--- src/rtl/td4x_pkg.sv ---
// ============================================================================
//  Module   : td4x_pkg
//  Purpose  : Shared definitions for the TD4X core: the opcode map, the
//             control-state encoding and the ADD helper.
//  Revision : 1.0  initial release
// ============================================================================
`default_nettype none

package td4x_pkg;

    // Instruction opcodes. Any code not listed here executes as a NOP.
    localparam logic [3:0] OP_ADD_A_IM = 4'b0000;
    localparam logic [3:0] OP_MOV_A_B  = 4'b0001;
    localparam logic [3:0] OP_IN_A     = 4'b0010;
    localparam logic [3:0] OP_MOV_A_IM = 4'b0011;
    localparam logic [3:0] OP_MOV_B_A  = 4'b0100;
    localparam logic [3:0] OP_ADD_B_IM = 4'b0101;
    localparam logic [3:0] OP_IN_B     = 4'b0110;
    localparam logic [3:0] OP_MOV_B_IM = 4'b0111;
    localparam logic [3:0] OP_HLT      = 4'b1000;
    localparam logic [3:0] OP_OUT_B    = 4'b1001;
    localparam logic [3:0] OP_OUT_IM   = 4'b1011;
    localparam logic [3:0] OP_JNC_IM   = 4'b1110;
    localparam logic [3:0] OP_JMP_IM   = 4'b1111;

    // Widest operand the ADD helper handles; DATA_W must stay below this.
    localparam int TD4X_MAX_W = 32;

    // Control state of the core.
    typedef enum logic [1:0] {
        ST_LOAD = 2'd0,
        ST_RUN  = 2'd1,
        ST_HALT = 2'd2
    } state_t;

    // Zero-extended sum of two operands. The caller keeps bits [DATA_W:0]:
    // the low DATA_W bits are the wrapped result, bit DATA_W is the carry.
    function automatic logic [TD4X_MAX_W:0] td4x_add(
        input logic [TD4X_MAX_W-1:0] a,
        input logic [TD4X_MAX_W-1:0] b
    );
        return {1'b0, a} + {1'b0, b};
    endfunction

endpackage

`default_nettype wire

--- src/rtl/td4x_prog_mem.sv ---
// ============================================================================
//  Module   : td4x_prog_mem
//  Purpose  : Program store, DEPTH words of {opcode[3:0], imm[DATA_W-1:0]}.
//             Asynchronous clear, synchronous write, combinational read.
//  Revision : 1.0  initial release
// ============================================================================
`default_nettype none

module td4x_prog_mem #(
    parameter int DATA_W = 4,
    parameter int ADDR_W = 4
) (
    input  logic                clk,
    input  logic                rst_n,
    input  logic                we,
    input  logic [ADDR_W-1:0]   waddr,
    input  logic [DATA_W+3:0]   wdata,
    input  logic [ADDR_W-1:0]   raddr,
    output logic [DATA_W+3:0]   rdata
);

    localparam int DEPTH = 2**ADDR_W;

    logic [DATA_W+3:0] mem [DEPTH];

    // Reset wipes every word to {opcode 0, imm 0}; writes land on the clock edge.
    always_ff @(posedge clk or negedge rst_n) begin
        if (!rst_n) begin
            for (int i = 0; i < DEPTH; i++) begin
                mem[i] <= '0;
            end
        end else if (we) begin
            mem[waddr] <= wdata;
        end
    end

    assign rdata = mem[raddr];

endmodule

`default_nettype wire

--- src/rtl/td4x_core.sv ---
// ============================================================================
//  Module   : td4x_core
//  Purpose  : Parametrised TD4-style CPU with on-chip program memory, a
//             handshaked load port and a LOAD/RUN/HALT control FSM.
//  Options  : TD4X_STEP_EN adds step_en/step single-step control ports.
//  Revision : 1.0  initial release
// ============================================================================
`default_nettype none

module td4x_core
    import td4x_pkg::*;
#(
    parameter int DATA_W = 4,
    parameter int ADDR_W = 4
) (
    input  logic                clk,
    input  logic                rst_n,
    input  logic                load_valid,
    output logic                load_ready,
    input  logic [ADDR_W-1:0]   load_addr,
    input  logic [3:0]          load_opcode,
    input  logic [DATA_W-1:0]   load_imm,
    input  logic                run_start,
    input  logic                stop,
    input  logic [DATA_W-1:0]   in_port,
    output logic [DATA_W-1:0]   out_port,
    output logic [ADDR_W-1:0]   pc_o,
    output logic                carry_o,
    output logic                halted
`ifdef TD4X_STEP_EN
   ,input  logic                step_en,
    input  logic                step
`endif
);

    state_t              state, state_nxt;
    logic [ADDR_W-1:0]   pc;
    logic [DATA_W-1:0]   reg_a, reg_b, out_reg;
    logic                carry;

    logic [DATA_W+3:0]   word;
    logic [3:0]          opcode;
    logic [DATA_W-1:0]   imm;
    logic                mem_we, pc_clear, exec, step_ok;

    logic [DATA_W-1:0]   add_src;
    logic [TD4X_MAX_W:0] add_full;
    logic [DATA_W-1:0]   add_sum;
    logic                add_carry;
    logic                unused_add_hi;

`ifdef TD4X_STEP_EN
    assign step_ok = !step_en || step;
`else
    assign step_ok = 1'b1;
`endif

    td4x_prog_mem #(
        .DATA_W (DATA_W),
        .ADDR_W (ADDR_W)
    ) u_mem (
        .clk    (clk),
        .rst_n  (rst_n),
        .we     (mem_we),
        .waddr  (load_addr),
        .wdata  ({load_opcode, load_imm}),
        .raddr  (pc),
        .rdata  (word)
    );

    assign opcode = word[DATA_W+3:DATA_W];
    assign imm    = word[DATA_W-1:0];

    // stop pre-empts the instruction fetched this cycle.
    assign exec = (state == ST_RUN) && !stop && step_ok;

    // One shared adder serves both ADD A,Im and ADD B,Im.
    assign add_src       = (opcode == OP_ADD_B_IM) ? reg_b : reg_a;
    assign add_full      = td4x_add(TD4X_MAX_W'(add_src), TD4X_MAX_W'(imm));
    assign add_sum       = add_full[DATA_W-1:0];
    assign add_carry     = add_full[DATA_W];
    assign unused_add_hi = ^add_full[TD4X_MAX_W:DATA_W+1];

    // Control state register.
    always_ff @(posedge clk or negedge rst_n) begin
        if (!rst_n) state <= ST_LOAD;
        else        state <= state_nxt;
    end

    // Next-state decode plus the state-derived handshake and strobes.
    always_comb begin
        state_nxt  = state;
        load_ready = 1'b0;
        halted     = 1'b0;
        mem_we     = 1'b0;
        pc_clear   = 1'b0;
        case (state)
            ST_LOAD: begin
                load_ready = 1'b1;
                mem_we     = load_valid;
                if (run_start) begin
                    state_nxt = ST_RUN;
                    pc_clear  = 1'b1;
                end
            end
            ST_RUN: begin
                if (stop)                              state_nxt = ST_LOAD;
                else if (exec && (opcode == OP_HLT))   state_nxt = ST_HALT;
            end
            ST_HALT: begin
                halted = 1'b1;
                if (stop) begin
                    state_nxt = ST_LOAD;
                end else if (run_start) begin
                    state_nxt = ST_RUN;
                    pc_clear  = 1'b1;
                end
            end
            default: state_nxt = ST_LOAD;
        endcase
    end

    // Datapath: execute the fetched word; every non-ADD clears carry except HLT.
    always_ff @(posedge clk or negedge rst_n) begin
        if (!rst_n) begin
            pc      <= '0;
            reg_a   <= '0;
            reg_b   <= '0;
            out_reg <= '0;
            carry   <= 1'b0;
        end else if (pc_clear) begin
            pc <= '0;
        end else if (exec) begin
            carry <= 1'b0;
            pc    <= pc + 1'b1;
            case (opcode)
                OP_ADD_A_IM: begin reg_a <= add_sum; carry <= add_carry; end
                OP_MOV_A_B:  reg_a   <= reg_b;
                OP_IN_A:     reg_a   <= in_port;
                OP_MOV_A_IM: reg_a   <= imm;
                OP_MOV_B_A:  reg_b   <= reg_a;
                OP_ADD_B_IM: begin reg_b <= add_sum; carry <= add_carry; end
                OP_IN_B:     reg_b   <= in_port;
                OP_MOV_B_IM: reg_b   <= imm;
                OP_HLT:      begin pc <= pc; carry <= carry; end
                OP_OUT_B:    out_reg <= reg_b;
                OP_OUT_IM:   out_reg <= imm;
                OP_JNC_IM:   if (!carry) pc <= imm[ADDR_W-1:0];
                OP_JMP_IM:   pc <= imm[ADDR_W-1:0];
                default:     ;
            endcase
        end
    end

    assign out_port = out_reg;
    assign pc_o     = pc;
    assign carry_o  = carry;

endmodule

`default_nettype wire

--- config.mk ---
export PLATFORM = asap7
export DESIGN_NAME = td4x_core
export DESIGN_NICKNAME = d
export VERILOG_FILES = /design/src/rtl/td4x_pkg.sv /design/src/rtl/td4x_prog_mem.sv /design/src/rtl/td4x_core.sv
export SDC_FILE = /design/constraint.sdc
export NUM_CORES = 1
export LEC_CHECK = 0
export ABC_AREA = 1
export BUFFER_PORTS_ARGS = -buffer_cell BUFx2_ASAP7_75t_R
export CAP_MARGIN = 20
export CORE_MARGIN = 1
export CORE_UTILIZATION = 55
export CORNER = TC
export DETAILED_ROUTE_END_ITERATION = 10
export PLACE_DENSITY = 0.74
export SLEW_MARGIN = 20
export SYNTH_ARGS = -nofsm -noshare
export SYNTH_HDL_FRONTEND = slang
export SYNTH_SLANG_ARGS = --single-unit
--- constraint.sdc ---
# times in ps, capacitances in fF
create_clock -name clk -period 1170 [get_ports clk]
set_input_delay 117 -clock clk [delete_from_list [all_inputs] [get_ports clk]]
set_output_delay 117 -clock clk [all_outputs]
set_load 5 [all_outputs]
# --- Word-level counts from Yosys, hierarchy flattened ---
# Cells that the tools add are included.
op_classes:
  addsub: 2
  magnitude_cmp: 3
  n_eq_ne: 16
  mux: 26
  n_bitwise: 4
  n_reduce_logical: 16
op_table:
  columns: ["op", "n"]
  rows:
  - ["128-bit bitwise mux", 1]
  - ["8-bit binary-select mux with 4-bit select", 1]
  - ["8-bit demux with 4-bit select", 1]
  - ["4-bit one-hot mux with 4 select lines", 2]
  - ["8-bit 2-to-1 mux", 3]
  - ["4-bit equality test, second input constant", 5]
  - ["4-bit by 3-bit equality test with 1-bit output, second input constant", 4]
  - ["4-bit 2-to-1 mux", 4]
  - ["4-bit one-hot mux with 3 select lines", 1]
  - ["3-bit AND reduction", 4]
  - ["5-bit >= comparator, second input constant", 2]
  - ["4-bit NOT with 5-bit output", 2]
  - ["4-bit by 2-bit equality test with 1-bit output, second input constant", 2]
  - ["2-bit 2-to-1 mux", 4]
  - ["4-bit one-hot mux with 2 select lines", 1]
  - ["4-bit nonzero test", 2]
  - ["2-bit one-hot mux with 3 select lines", 1]
  - ["4-bit by 4-bit adder with 5-bit output", 1]
  - ["5-bit by 1-bit < comparator with 1-bit output, second input constant", 1]
  - ["1-bit 2-to-1 mux", 5]
  - ["4-bit by 1-bit adder with 4-bit output, second input constant", 1]
  - ["4-bit by 1-bit equality test with 1-bit output, second input constant", 1]
  - ["4-bit zero test", 1]
  - ["1-bit one-hot mux with 2 select lines", 2]
  - ["other kinds (11)", 15]
word_totals:
  register_bits: 147
  inputBits: 21
  out_inout_bits: 11
  elab_cells: 89

# --- Logic depth before layout (Yosys ltp) ---
# Gate-level depths: netlist of run 1.
depth:
  word_depth: 9
  depth_mapped: 18
  mapped_depth_nobuf: 16

# --- Hierarchy ---
# A second synthesis of run 1 with hierarchy kept.
unflattened:
  cells_unflattened: 901
  area_unflattened_um2: 130.068
by_module_without_submodules:
  columns: ["mod", "n_inst", "cells_each", "area_per_inst_um2", "seq_area_each_um2"]
  rows:
  - ["td4x_prog_mem", 1, 706, 106.215, 48.522]
  - ["td4x_core", 1, 195, 23.853, 7.203]

# --- Worst setup path after synthesis of run 1 ---
# Ideal clock, no wire load.
synth_path:
  kind: "register to register"
  startpoint: "register pc[0], in the netlist pc_o[0]"
  endpoint: "register reg_b[1]"
  setup_time_ps: 20.6
  arrival_ps: 423.7
  t_required_ps: 1149.4
  setup_slack_ps: 725.7
  stages_incl_launch_ff: 18
  n_path_buf: 2
  period_less_slack_ps: 444.3
  path_cell_list: "DFFASRHQNx1 > BUFx12f > INVx8 > BUFx6f > NOR2x1 > OAI21x1 > INVx1 > OAI21x1 > NOR2x1 > NOR2x1 > NOR2x2 > NAND3x1 > NAND2x1 > FAx1 > INVx1 > AO21x1 > OR3x1 > AO22x1"
synth_between:
  elab_chain_len: 8
  elab_cells_between_ends: 13
  classes_between: "add/sub (1); eq/ne (4); mux (5); bitwise (1); reduce/logical (2)"
synth_lines:
  columns: ["item", "line", "rtl"]
  rows:
  - ["start, declared", "td4x_core.sv:37", "logic [ADDR_W-1:0] pc;"]
  - ["start signal, assigned", "td4x_core.sv:135", "pc <= pc + 1'b1;"]
  - ["start signal, assigned", "td4x_core.sv:145", "OP_HLT: begin pc <= pc; carry <= carry; end"]
  - ["start signal, assigned", "td4x_core.sv:148", "OP_JNC_IM: if (!carry) pc <= imm[ADDR_W-1:0];"]
  - ["4-bit NOT with 5-bit output (not written as such) *", "td4x_prog_mem.sv:37", "assign rdata = mem[raddr];"]
  - ["8-bit binary-select mux with 4-bit select *", "td4x_prog_mem.sv:37", null]
  - ["8-bit 2-to-1 mux (not written as such) * (2 in a row)", "td4x_prog_mem.sv:37", null]
  - ["4-bit by 3-bit equality test with 1-bit output", "td4x_core.sv:78, td4x_core.sv:136", null]
  - ["4-bit 2-to-1 mux", "td4x_core.sv:78", "assign add_src = (opcode == OP_ADD_B_IM) ? reg_b : reg_a;"]
  - ["4-bit by 4-bit adder with 5-bit output", "td4x_pkg.sv:42", "return {1'b0, a} + {1'b0, b};"]
  - ["4-bit one-hot mux with 4 select lines", "td4x_core.sv:136", "case (opcode)"]
  - ["end signal, assigned", "td4x_core.sv:141", "OP_MOV_B_A: reg_b <= reg_a;"]
  - ["end signal, assigned", "td4x_core.sv:142", "OP_ADD_B_IM: begin reg_b <= add_sum; carry <= add_carry; end"]
  - ["end signal, assigned", "td4x_core.sv:143", "OP_IN_B: reg_b <= in_port;"]
  - ["end, declared", "td4x_core.sv:38", "logic [DATA_W-1:0] reg_a, reg_b, out_reg;"]
# Every way passes the cells marked *; elsewhere a longest branch is shown, timed or not. The select of a mux whose other input is x is not followed.
# A chain may end at the register's enable or synchronous reset.

# --- Final worst setup path of run 1 ---
layout_path:
  startpoint: "register pc[2], in the netlist pc_o[2]"
  endpoint: "register reg_b[1]"
# Same word-level chain as after synthesis.

==> results.toml, run 1 <==
[power_and_ir_drop]
ir_worst_vdd_v = 0.00340
p_leak_nw = 90.6
power_density_nw_per_um2 = 7860

[route]
detailedRoute.firstIterationViolations = 152
firstDrtPassIters = 4
wl_per_cell_um = 2.19
vias = 9059
drt-total-wl_um = 2740
route.detailed.drc = 0
vias_per_cell = 7.22
antenna_left = 0

[clocking]
cts_inserted_buffers = 17
clock-sinks = 147
clock_tree.root_cell = "BUFx4"
cts_tree = "built"
ctsHoldBuffers = 0
cts_setup_buffers = 0
clkSlewWorstSetupHoldPaths_ps = 18
htree_num_levels = 4
worstSkewPairLatency_ps = 86
ctsResizeCount = 0
cts_buffer_depth = 2

[sta]
finalClockSkew_ps = 6.45
max_freq_mhz = 1570
period_needed_ps = 637
slew_viol_final = 0
hold_ws_ps = 29.4
setup_viol = 0
slew_headroom_pct = 26.8
fin_setup_tns_ps = 0
fin_crit_sh_pct = 54.4
grt_setup_unrepaired = "no"
tightest_slew_ps = 234
hold_viol_final = 0

[global_routing]
grt_usage_pct = 11.0
grt_start_max_net_pins = 93
grt_pass1_vias = 8124
grt_pass1_wl_um = 4310
grt.overflow.total = 0

[layout]
nNetsFinal = 1149
drive_gt1_share_pct = 11.4
diodes = 0
multi_input_area_um2 = 68.0
nFillCells = 1289
finalInstanceArea_um2 = 146
final_util_pct = 61.2
regArea_um2 = 55.7
syn2layout_area_growth_pct = 8.97

[floorplan]
core_um2 = 239
die_w_um = 17.6
rows = 57
die-area_um2 = 311
ioPinCount = 32
die_h_um = 17.6
start_util_pct = 56.1

[yosys]
netlist_area_um2 = 134
synth_cell_types = 38
yosysMostFrequentCell = "NOR2x1"
synth_common_cells = "NOR2x1 (219), AO21x1 (174), DFFASRHQNx1 (147)"
synth_fa_ha_area_share_pct = 0.152
syn_area_per_cell_um2 = 0.135
synthXorXnorAreaFrac_pct = 0.119
yosys_warnings = 1
yosys.area.top_type = "DFFASRHQNx1"
synth_area_leaders = "DFFASRHQNx1 (41%), NOR2x1 (14%), AO21x1 (11%), OAI21x1 (5.6%), AOI21x1 (4.7%)"
synthCells = 998
synthSimpleGateAreaFrac_pct = 24.1
postSynth.asyncResetShare_pct = 100
ys_seq_area_share_pct = 41.5
ys_ff_latch = 147
synth_comb_area_leader = "compound AO/OA/AOI/OAI gates"
synth_compound_area_share_pct = 26.2
synth-main-ff-cell = "DFFASRHQNx1"
yosysTopAreaCellShare_pct = 41.5

[worst_setup_path]
crit_path_max_incr_delay_ps = 154
critPathArrivalTime_ps = 701
cp_slowest_cell = "DFFASRHQNx1"
path_cells = "INVx2 -> AOI21x1 -> NAND2x1 -> OAI21x1 -> NOR2x1 -> NOR2x2 -> NOR2x2 -> NAND3x1 -> NAND2x1 -> FAx1 -> INVx1 -> AO21x1 -> OR3x1 -> AO22x1"
crit_family = "simple AND/OR/NAND/NOR gates"
required_ps = 1234
cp_max_fo = 27
path_depth = 14
reg2reg_depth = 14
startpoint_type = "flop"
cp.buffers_inverters = 2
worstSetupPathType = "flop to flop"
end_kind = "flop"

[job]
max-cap-violations = 0

[placement]
dp_hpwl_um = 1860
portBuffers = 31
postPlaceCellArea_um2 = 140
routabilityCongestion = 0.577

[run_status]
status = "finished clean"

[worst_hold_path]
min_path_type = "input port to async pin"
[kinds of logic after synthesis]
group                      Yosys count
xor gates and xnor gates             1
AOI/OAI and AO/OA                  344
DFF                                147
other                                1
adders and majority gates            1
and+or+nand+nor                    351
buffers and inverters              153
[per-layer routing]
layer	vias to the layer above	track usage (%)	wire length, um
M6	0	0	0
M7	-	0	0
M1	3393	-	-
M4	28	2.35	281
M5	0	1.51	27
M2	5116	26.8	1010
M3	522	23.1	1420
[layout by cell type, fill, tap and decap left out, types with 3 or more instances in the layout]
cell / Yosys / final
NOR2x1: 219 / 219
AO21x1: 174 / 174
DFFASRHQNx1: 147 / 147
TIEHIx1: 1 / 147
INVx1: 75 / 75
OAI21x1: 65 / 65
NAND2x1: 57 / 57
AOI21x1: 54 / 54
AND3x1: 31 / 31
BUFx2: 53 / 31
OA21x2: 26 / 26
BUFx10: 0 / 17
NOR2x2: 11 / 11
OR3x1: 9 / 9
AND2x2: 6 / 6
AO22x1: 6 / 6
INVx2: 5 / 5
NAND3x1: 5 / 5
NAND2x2: 4 / 4
OAI22x1: 4 / 4
NOR3x1: 4 / 4
AO32x1: 4 / 4
INVx8: 1 / 3
OA211x2: 3 / 3
[sequential cells by signal (all words and copies together), names as in the netlist]
signal,cells
state,2
reg_b,4
pc_o,4
carry_o,1
out_port,4
reg_a,4
u_mem.mem,128
[final timing paths]
path,from,end,slack [ps]
min in group clk,carry_o$_DFFE_PN0P_,carry_o$_DFFE_PN0P_,58
max in group asynchronous,rst_n,out_port[2]$_DFFE_PN0P_,975
worst max-delay path,pc_o[2]$_DFFE_PN0P_,reg_b[1]$_DFFE_PN0P_,533
worst max register to register,pc_o[2]$_DFFE_PN0P_,reg_b[1]$_DFFE_PN0P_,533
worst min-delay path,rst_n,u_mem.mem[25]$_DFFE_PN0P_,29
worst min register to register,carry_o$_DFFE_PN0P_,carry_o$_DFFE_PN0P_,58
[area by class of cell]
| cell class | instances | share of cell area, % |
|---|---|---|
| clock buffers | 19 | 2.49 |
| clock inverters | 13 | 1.39 |
| inverters | 81 | 2.54 |
| multi-input cells | 697 | 46.5 |
| flip-flops and latches | 147 | 38.1 |
| well taps | 114 | 2.27 |
| tie cells | 147 | 4.39 |
| repair buffers | 36 | 2.38 |
[report_power, final]
| group | leakage (nW) | switching, mW | internal, mW |
|---|---|---|---|
| Sequential | 26.7 | 0.0730 | 0.264 |
| Clock | 7.20 | 0.0682 | 0.0713 |
| Combinational | 56.7 | 0.408 | 0.266 |
| Total | 90.6 | 0.549 | 0.602 |
[stage by stage]
step | total power, mW | worst slack, ps | cells
final | 1.15 | 533 | 1254
after global routing | 1.19 | 509 | 1254
after CTS | 1.15 | 538 | 1252
after detailed placement | 1.01 | 542 | 1220
after global placement | 1.01 | 550 | 1220
after floorplan | 0.952 | 726 | 1144
Power figures use the tool's default switching activity.
==> run 2, diff against run 1 <==
PLACE_DENSITY = 0.77   (was 0.74)
clock period = 520 ps   (was 1170 ps; I/O delays follow)
==> run 2 against run 1 <==
Design area rose by 1.4%. Register-to-register slack got worse by 530 ps. Clock skew fell by 0.30 ps. Via count rose by 3.0%. Critical endpoint unchanged. Critical path type unchanged. Count of clock-buffer cells in the layout did not move. Global-route usage rose by 0.32 points. Sequential power rose by 120%. First-iteration DRC count rose by 70%.
==> results.toml, run 2 (synthesis gave the netlist of run 1 again) <==
[placement]
dp_hpwl_um = 1910
pre_cts_slack_ps = -1.57
place_inst = 1235
postPlaceCellArea_um2 = 142
portBuffers = 31
routabilityCongestion = 0.607

[worst_hold_path]
min_path_type = "input port to flop"
hold_path_depth = 4

[worst_setup_path]
cp.buffers_inverters = 4
rrSetupSlack_ps = 6
worstSetupPathType = "flop to flop"
cp_slowest_cell = "FAx1"
crit_family = "simple AND/OR/NAND/NOR gates"
crit_path_max_incr_delay_ps = 61
required_ps = 584
reg2reg_depth = 16
path_cells = "BUFx3 -> BUFx24 -> NOR2x1 -> OAI21x1 -> INVx1 -> OAI21x1 -> NOR2x1 -> NOR2x2 -> NOR2x2 -> NAND3x1 -> AOI21x1 -> FAx1 -> INVx1 -> AO21x1 -> OR3x1 -> AO22x1"
path_depth = 16
end_kind = "flop"
startpoint_type = "flop"
critPathArrivalTime_ps = 578
cp_max_fo = 66

[sta]
setup_viol = 0
hold_viol_final = 0
slew_headroom_pct = 46.3
fin_setup_tns_ps = 0
tightest_slew_ps = 172
max_freq_mhz = 1950
hold_ws_ps = 10.3
grt_setup_unrepaired = "no"
slew_viol_final = 0
finalWorstSetupSlack_ps = 6.18
fin_crit_sh_pct = 98.8
period_needed_ps = 514
finalClockSkew_ps = 6.14

[route]
m4_length_um = 360
route.detailed.drc = 0
vias_per_cell = 7.32
wl_m3_um = 1380
highest-signal-layer = "M5"
detailedRoute.firstIterationViolations = 259
drt-m2-wl_um = 1020
wl_per_cell_um = 2.20
drt-total-wl_um = 2800
firstDrtPassIters = 4
vias = 9329
antenna_left = 0

[clocking]
clock_tree.root_cell = "BUFx4"
cts_buffer_depth = 2
clock-sinks = 147
cts_inserted_buffers = 17
clkSlewWorstSetupHoldPaths_ps = 16
htree_num_levels = 4
worstSkewPairLatency_ps = 86
cts_tree = "built"

[layout]
finalInstanceArea_um2 = 148
multi_input_area_um2 = 68.1
final_common_cell = "NOR2x1"
final_cells = 1274
diodes = 0
final_cell_mix = "NOR2x1 (219), AO21x1 (174), DFFASRHQNx1 (147), TIEHIx1 (147), INVx1 (75)"
nNetsFinal = 1170
drive_gt1_share_pct = 13.0
top_register = "u_mem.mem"
final_util_pct = 62.0
largest_reg_flops = 128
regArea_um2 = 55.7
syn2layout_area_growth_pct = 10.5
nFillCells = 1294

[floorplan]
die-area_um2 = 311
start_util_pct = 56.1
ioPinCount = 32
core_um2 = 239
die_h_um = 17.6
rows = 57
die_w_um = 17.6

[power_and_ir_drop]
finalPower_mw = 2.63
power_density_nw_per_um2 = 17700
ir_worst_vdd_v = 0.00878
p_leak_nw = 94.9

[global_routing]
grt_usage_pct = 11.4
grt.overflow.total = 0
grt_start_max_net_pins = 84
grt_pass1_vias = 8457
grt_pass1_wl_um = 4430

[run_status]
status = "finished clean"

[job]
max-cap-violations = 0
[run 2: metal layers]
metal  track usage [%]  vias up
M2                28.7     5174
M5                1.83        0
M6                   0        0
M4                2.21       34
M1                   -     3433
M7                   0        -
M3                22.9      688
[run 2: cell type report]
type,count,share of cell area (%)
clock inverters,12,0.953
multi-input cells,697,45.9
repair buffers,57,3.94
clock buffers,19,2.55
well taps,114,2.24
tie cells,147,4.33
inverters,81,2.51
flip-flops and latches,147,37.6
[run 2: where the power goes]
group | internal [mW] | switching (mW) | total [mW] | leakage, nW
registers | 0.595 | 0.157 | 0.751 | 26.7
logic | 0.625 | 0.947 | 1.57 | 61.0
clock network | 0.164 | 0.147 | 0.311 | 7.13
[run 2: worst reg2reg max path: cells and delay by family (launching register included)]
kind	cells	stage delay (ps)
simple gates	6	182
flops	1	61
fa+ha+maj	1	62
buf+inv	4	86
compound gates	5	105
[run 2: path summary, 6_finish.rpt]
path | start | end
max reg2reg | pc_o[0]$_DFFE_PN0P_ | reg_b[1]$_DFFE_PN0P_
min in group asynchronous | rst_n | u_mem.mem[119]$_DFFE_PN0P_
min | in_port[0] | reg_a[0]$_DFFE_PN0P_
min reg2reg | carry_o$_DFFE_PN0P_ | carry_o$_DFFE_PN0P_
max in group asynchronous | rst_n | u_mem.mem[67]$_DFFE_PN0P_
max | pc_o[0]$_DFFE_PN0P_ | reg_b[1]$_DFFE_PN0P_
[run 2: what timing repair did]
item | CTS | global route
gates resized for setup | 0 | 1
endpoints found under the hold margin | 2 | 42
setup endpoints to repair | 1 | 1
hold buffers | 2 | 2
setup buffers | 2 | 0
==> run 3, diff against run 2 <==
PLACE_DENSITY = 0.74   (was 0.77)
clock period = 590 ps   (was 520 ps; I/O delays follow)
==> run 3 against run 2 <==
Combinational power decreased by 14%. Fmax is 3.7% lower. Flip-flop and latch count unchanged. Clock power decreased by 11%. Sequential share of layout area is 0.38 points higher. Critical endpoint unchanged. Power is 13% lower. Register-to-register slack better by 50 ps. Die area unchanged. Largest cell class unchanged. First-iteration DRC count fell by 28%. Clock skew is 0.13 ps higher. Count of clock-buffer cells in the layout did not move.
==> results.toml, run 3 (synthesis gave the netlist of run 1 again) <==
[route]
drt-m2-wl_um = 1020
antenna_left = 0
detailedRoute.firstIterationViolations = 186
firstDrtPassIters = 4
route.detailed.drc = 0
wl_per_cell_um = 2.13
vias_per_cell = 7.21
vias = 9119
drt-total-wl_um = 2700
wl_m3_um = 1350
m4_length_um = 300

[sta]
fin_crit_sh_pct = 90.5
setup_viol = 0
finalClockSkew_ps = 6.28
grt_setup_unrepaired = "no"
slew_headroom_pct = 30.4
max_freq_mhz = 1870
fin_setup_tns_ps = 0
period_needed_ps = 534
tightest_slew_ps = 223
slew_viol_final = 0
hold_viol_final = 0

[placement]
portBuffers = 31
place_inst = 1231
postPlaceCellArea_um2 = 141
dp_hpwl_um = 1850
routabilityCongestion = 0.604

[clocking]
cts_tree = "built"
cts_inserted_buffers = 17
clock-sinks = 147
worstSkewPairLatency_ps = 86
htree_num_levels = 4
cts_setup_buffers = 0
clock_tree.root_cell = "BUFx4"
clkSlewWorstSetupHoldPaths_ps = 18
cts_buffer_depth = 2

[worst_setup_path]
crit_end = "reg_b[1]$_DFFE_PN0P_"
reg2reg_to = "reg_b[1]$_DFFE_PN0P_"
worstSetupPathType = "flop to flop"
r2r-start = "pc_o[0]$_DFFE_PN0P_"
cp_max_fo = 53
reg2reg_depth = 15
end_kind = "flop"
startpoint_type = "flop"
critPathArrivalTime_ps = 598
required_ps = 654
cp-startpoint = "pc_o[0]$_DFFE_PN0P_"
rrSetupSlack_ps = 56

[global_routing]
grt_pass1_wl_um = 4310
use_m2_pct = 27.7
grt_util_m4_pct = 1.97
grt.overflow.total = 0
busiest_layer = "M2"
m3_usage_pct = 22.4
grt_start_max_net_pins = 90
grt_usage_pct = 11.0
grt_pass1_vias = 8177

[job]
max-cap-violations = 0

[power_and_ir_drop]
p_switching_mw = 1.09
seqPwrFrac_pct = 28.8
combPwrFrac_pct = 59.2
p_sw_share_pct = 47.8
power_density_nw_per_um2 = 15600
pwr-share-clk_pct = 12.1
p_leak_nw = 91.1
p_int_mw = 1.19
ir_worst_vdd_v = 0.00640

[floorplan]
die_w_um = 17.6
rows = 57
core_um2 = 239
die-area_um2 = 311
ioPinCount = 32
die_h_um = 17.6
start_util_pct = 56.1

[layout]
nNetsFinal = 1160
finalInstanceArea_um2 = 147
syn2layout_area_growth_pct = 9.33
largest_reg_flops = 128
final_common_cell = "NOR2x1"
drive_gt1_share_pct = 12.3
final_cells = 1265
top_register = "u_mem.mem"
final_cell_mix = "NOR2x1 (219), AO21x1 (174), DFFASRHQNx1 (147), TIEHIx1 (147), INVx1 (75)"
diodes = 0

[worst_hold_path]
min_path_type = "input port to async pin"

[run_status]
status = "finished clean"
==> run 3: power groups by stage <==
stage | clock network (mW) | logic, mW | registers (mW)
2_1_floorplan | 0 | 1.24 | 0.647
5_1_grt | 0.287 | 1.42 | 0.668
3_3_place_gp | 0 | 1.34 | 0.666
3_5_place_dp | 0 | 1.35 | 0.664
4_1_cts | 0.278 | 1.35 | 0.658
6_report | 0.276 | 1.35 | 0.659
==> run 3: critical path: stages, from the launching register on <==
cell	delay (ps)
DFFASRHQNx1	88
INVx8	42
NOR2x2	37
NAND2x1	20
NAND2x1	12
OAI21x1	19
NOR2x1	22
NOR2x2	24
NOR2x2	32
NAND3x1	36
NAND2x1	21
FAx1	56
INVx1	18
AO21x1	21
OR3x1	15
AO22x1	21
==> run 3: what timing repair did <==
action | 4_1_cts | 5_1_grt
endpoints found under the hold margin | 1 | 1
hold buffers | 1 | 1
resized for setup | 0 | 0
==> run 3: layout make-up <==
| class | instances | area (um^2) |
|---|---|---|
| Tap cell | 114 | 3.32 |
| Timing Repair Buffer | 47 | 3.78 |
| Clock buffer | 19 | 3.62 |
| Multi-Input combinational cell | 697 | 68.0 |
| Sequential cell | 147 | 55.7 |
| Fill cell | 1329 | 92.5 |
| Inverter | 81 | 3.72 |
| Clock inverter | 13 | 2.27 |
| Tie cell | 147 | 6.43 |
==> run 3: how the worst min path moves through the flow <==
| stage | start | end | slack (ps) | cells past startpoint |
|---|---|---|---|---|
| 6_report | rst_n | u_mem.mem[27]$_DFFE_PN0P_ | 14 | 1 |
| 5_1_grt | load_imm[0] | u_mem.mem[24]$_DFFE_PN0P_ | 13 | 2 |
| 4_1_cts | in_port[2] | reg_b[2]$_DFFE_PN0P_ | 0.1 | 3 |
| 3_5_place_dp | carry_o$_DFFE_PN0P_ | carry_o$_DFFE_PN0P_ | 57 | 1 |
| 3_3_place_gp | carry_o$_DFFE_PN0P_ | carry_o$_DFFE_PN0P_ | 58 | 1 |
| 2_1_floorplan | rst_n | carry_o$_DFFE_PN0P_ | 38 | 0 |
==> run 3: routing by layer <==
layer	vias up	part of all wire (%)
M1	3415	-
M2	5084	38
M3	592	50
M4	28	11
M5	0	0.89
M6	0	0
M7	-	0
==> run 3: metrics by stage <==
stage	utilization (%)	power, mW	worst slack (ps)	hold slack, ps
after floorplan	-	1.89	146	37.8
after global placement	58.8	2.00	74.1	57.5
after detailed placement	58.8	2.01	64.6	57.4
after CTS	61.3	2.29	61.6	0.0982
after global routing	61.4	2.37	35.5	13.0
final	61.4	2.29	56.3	14.5
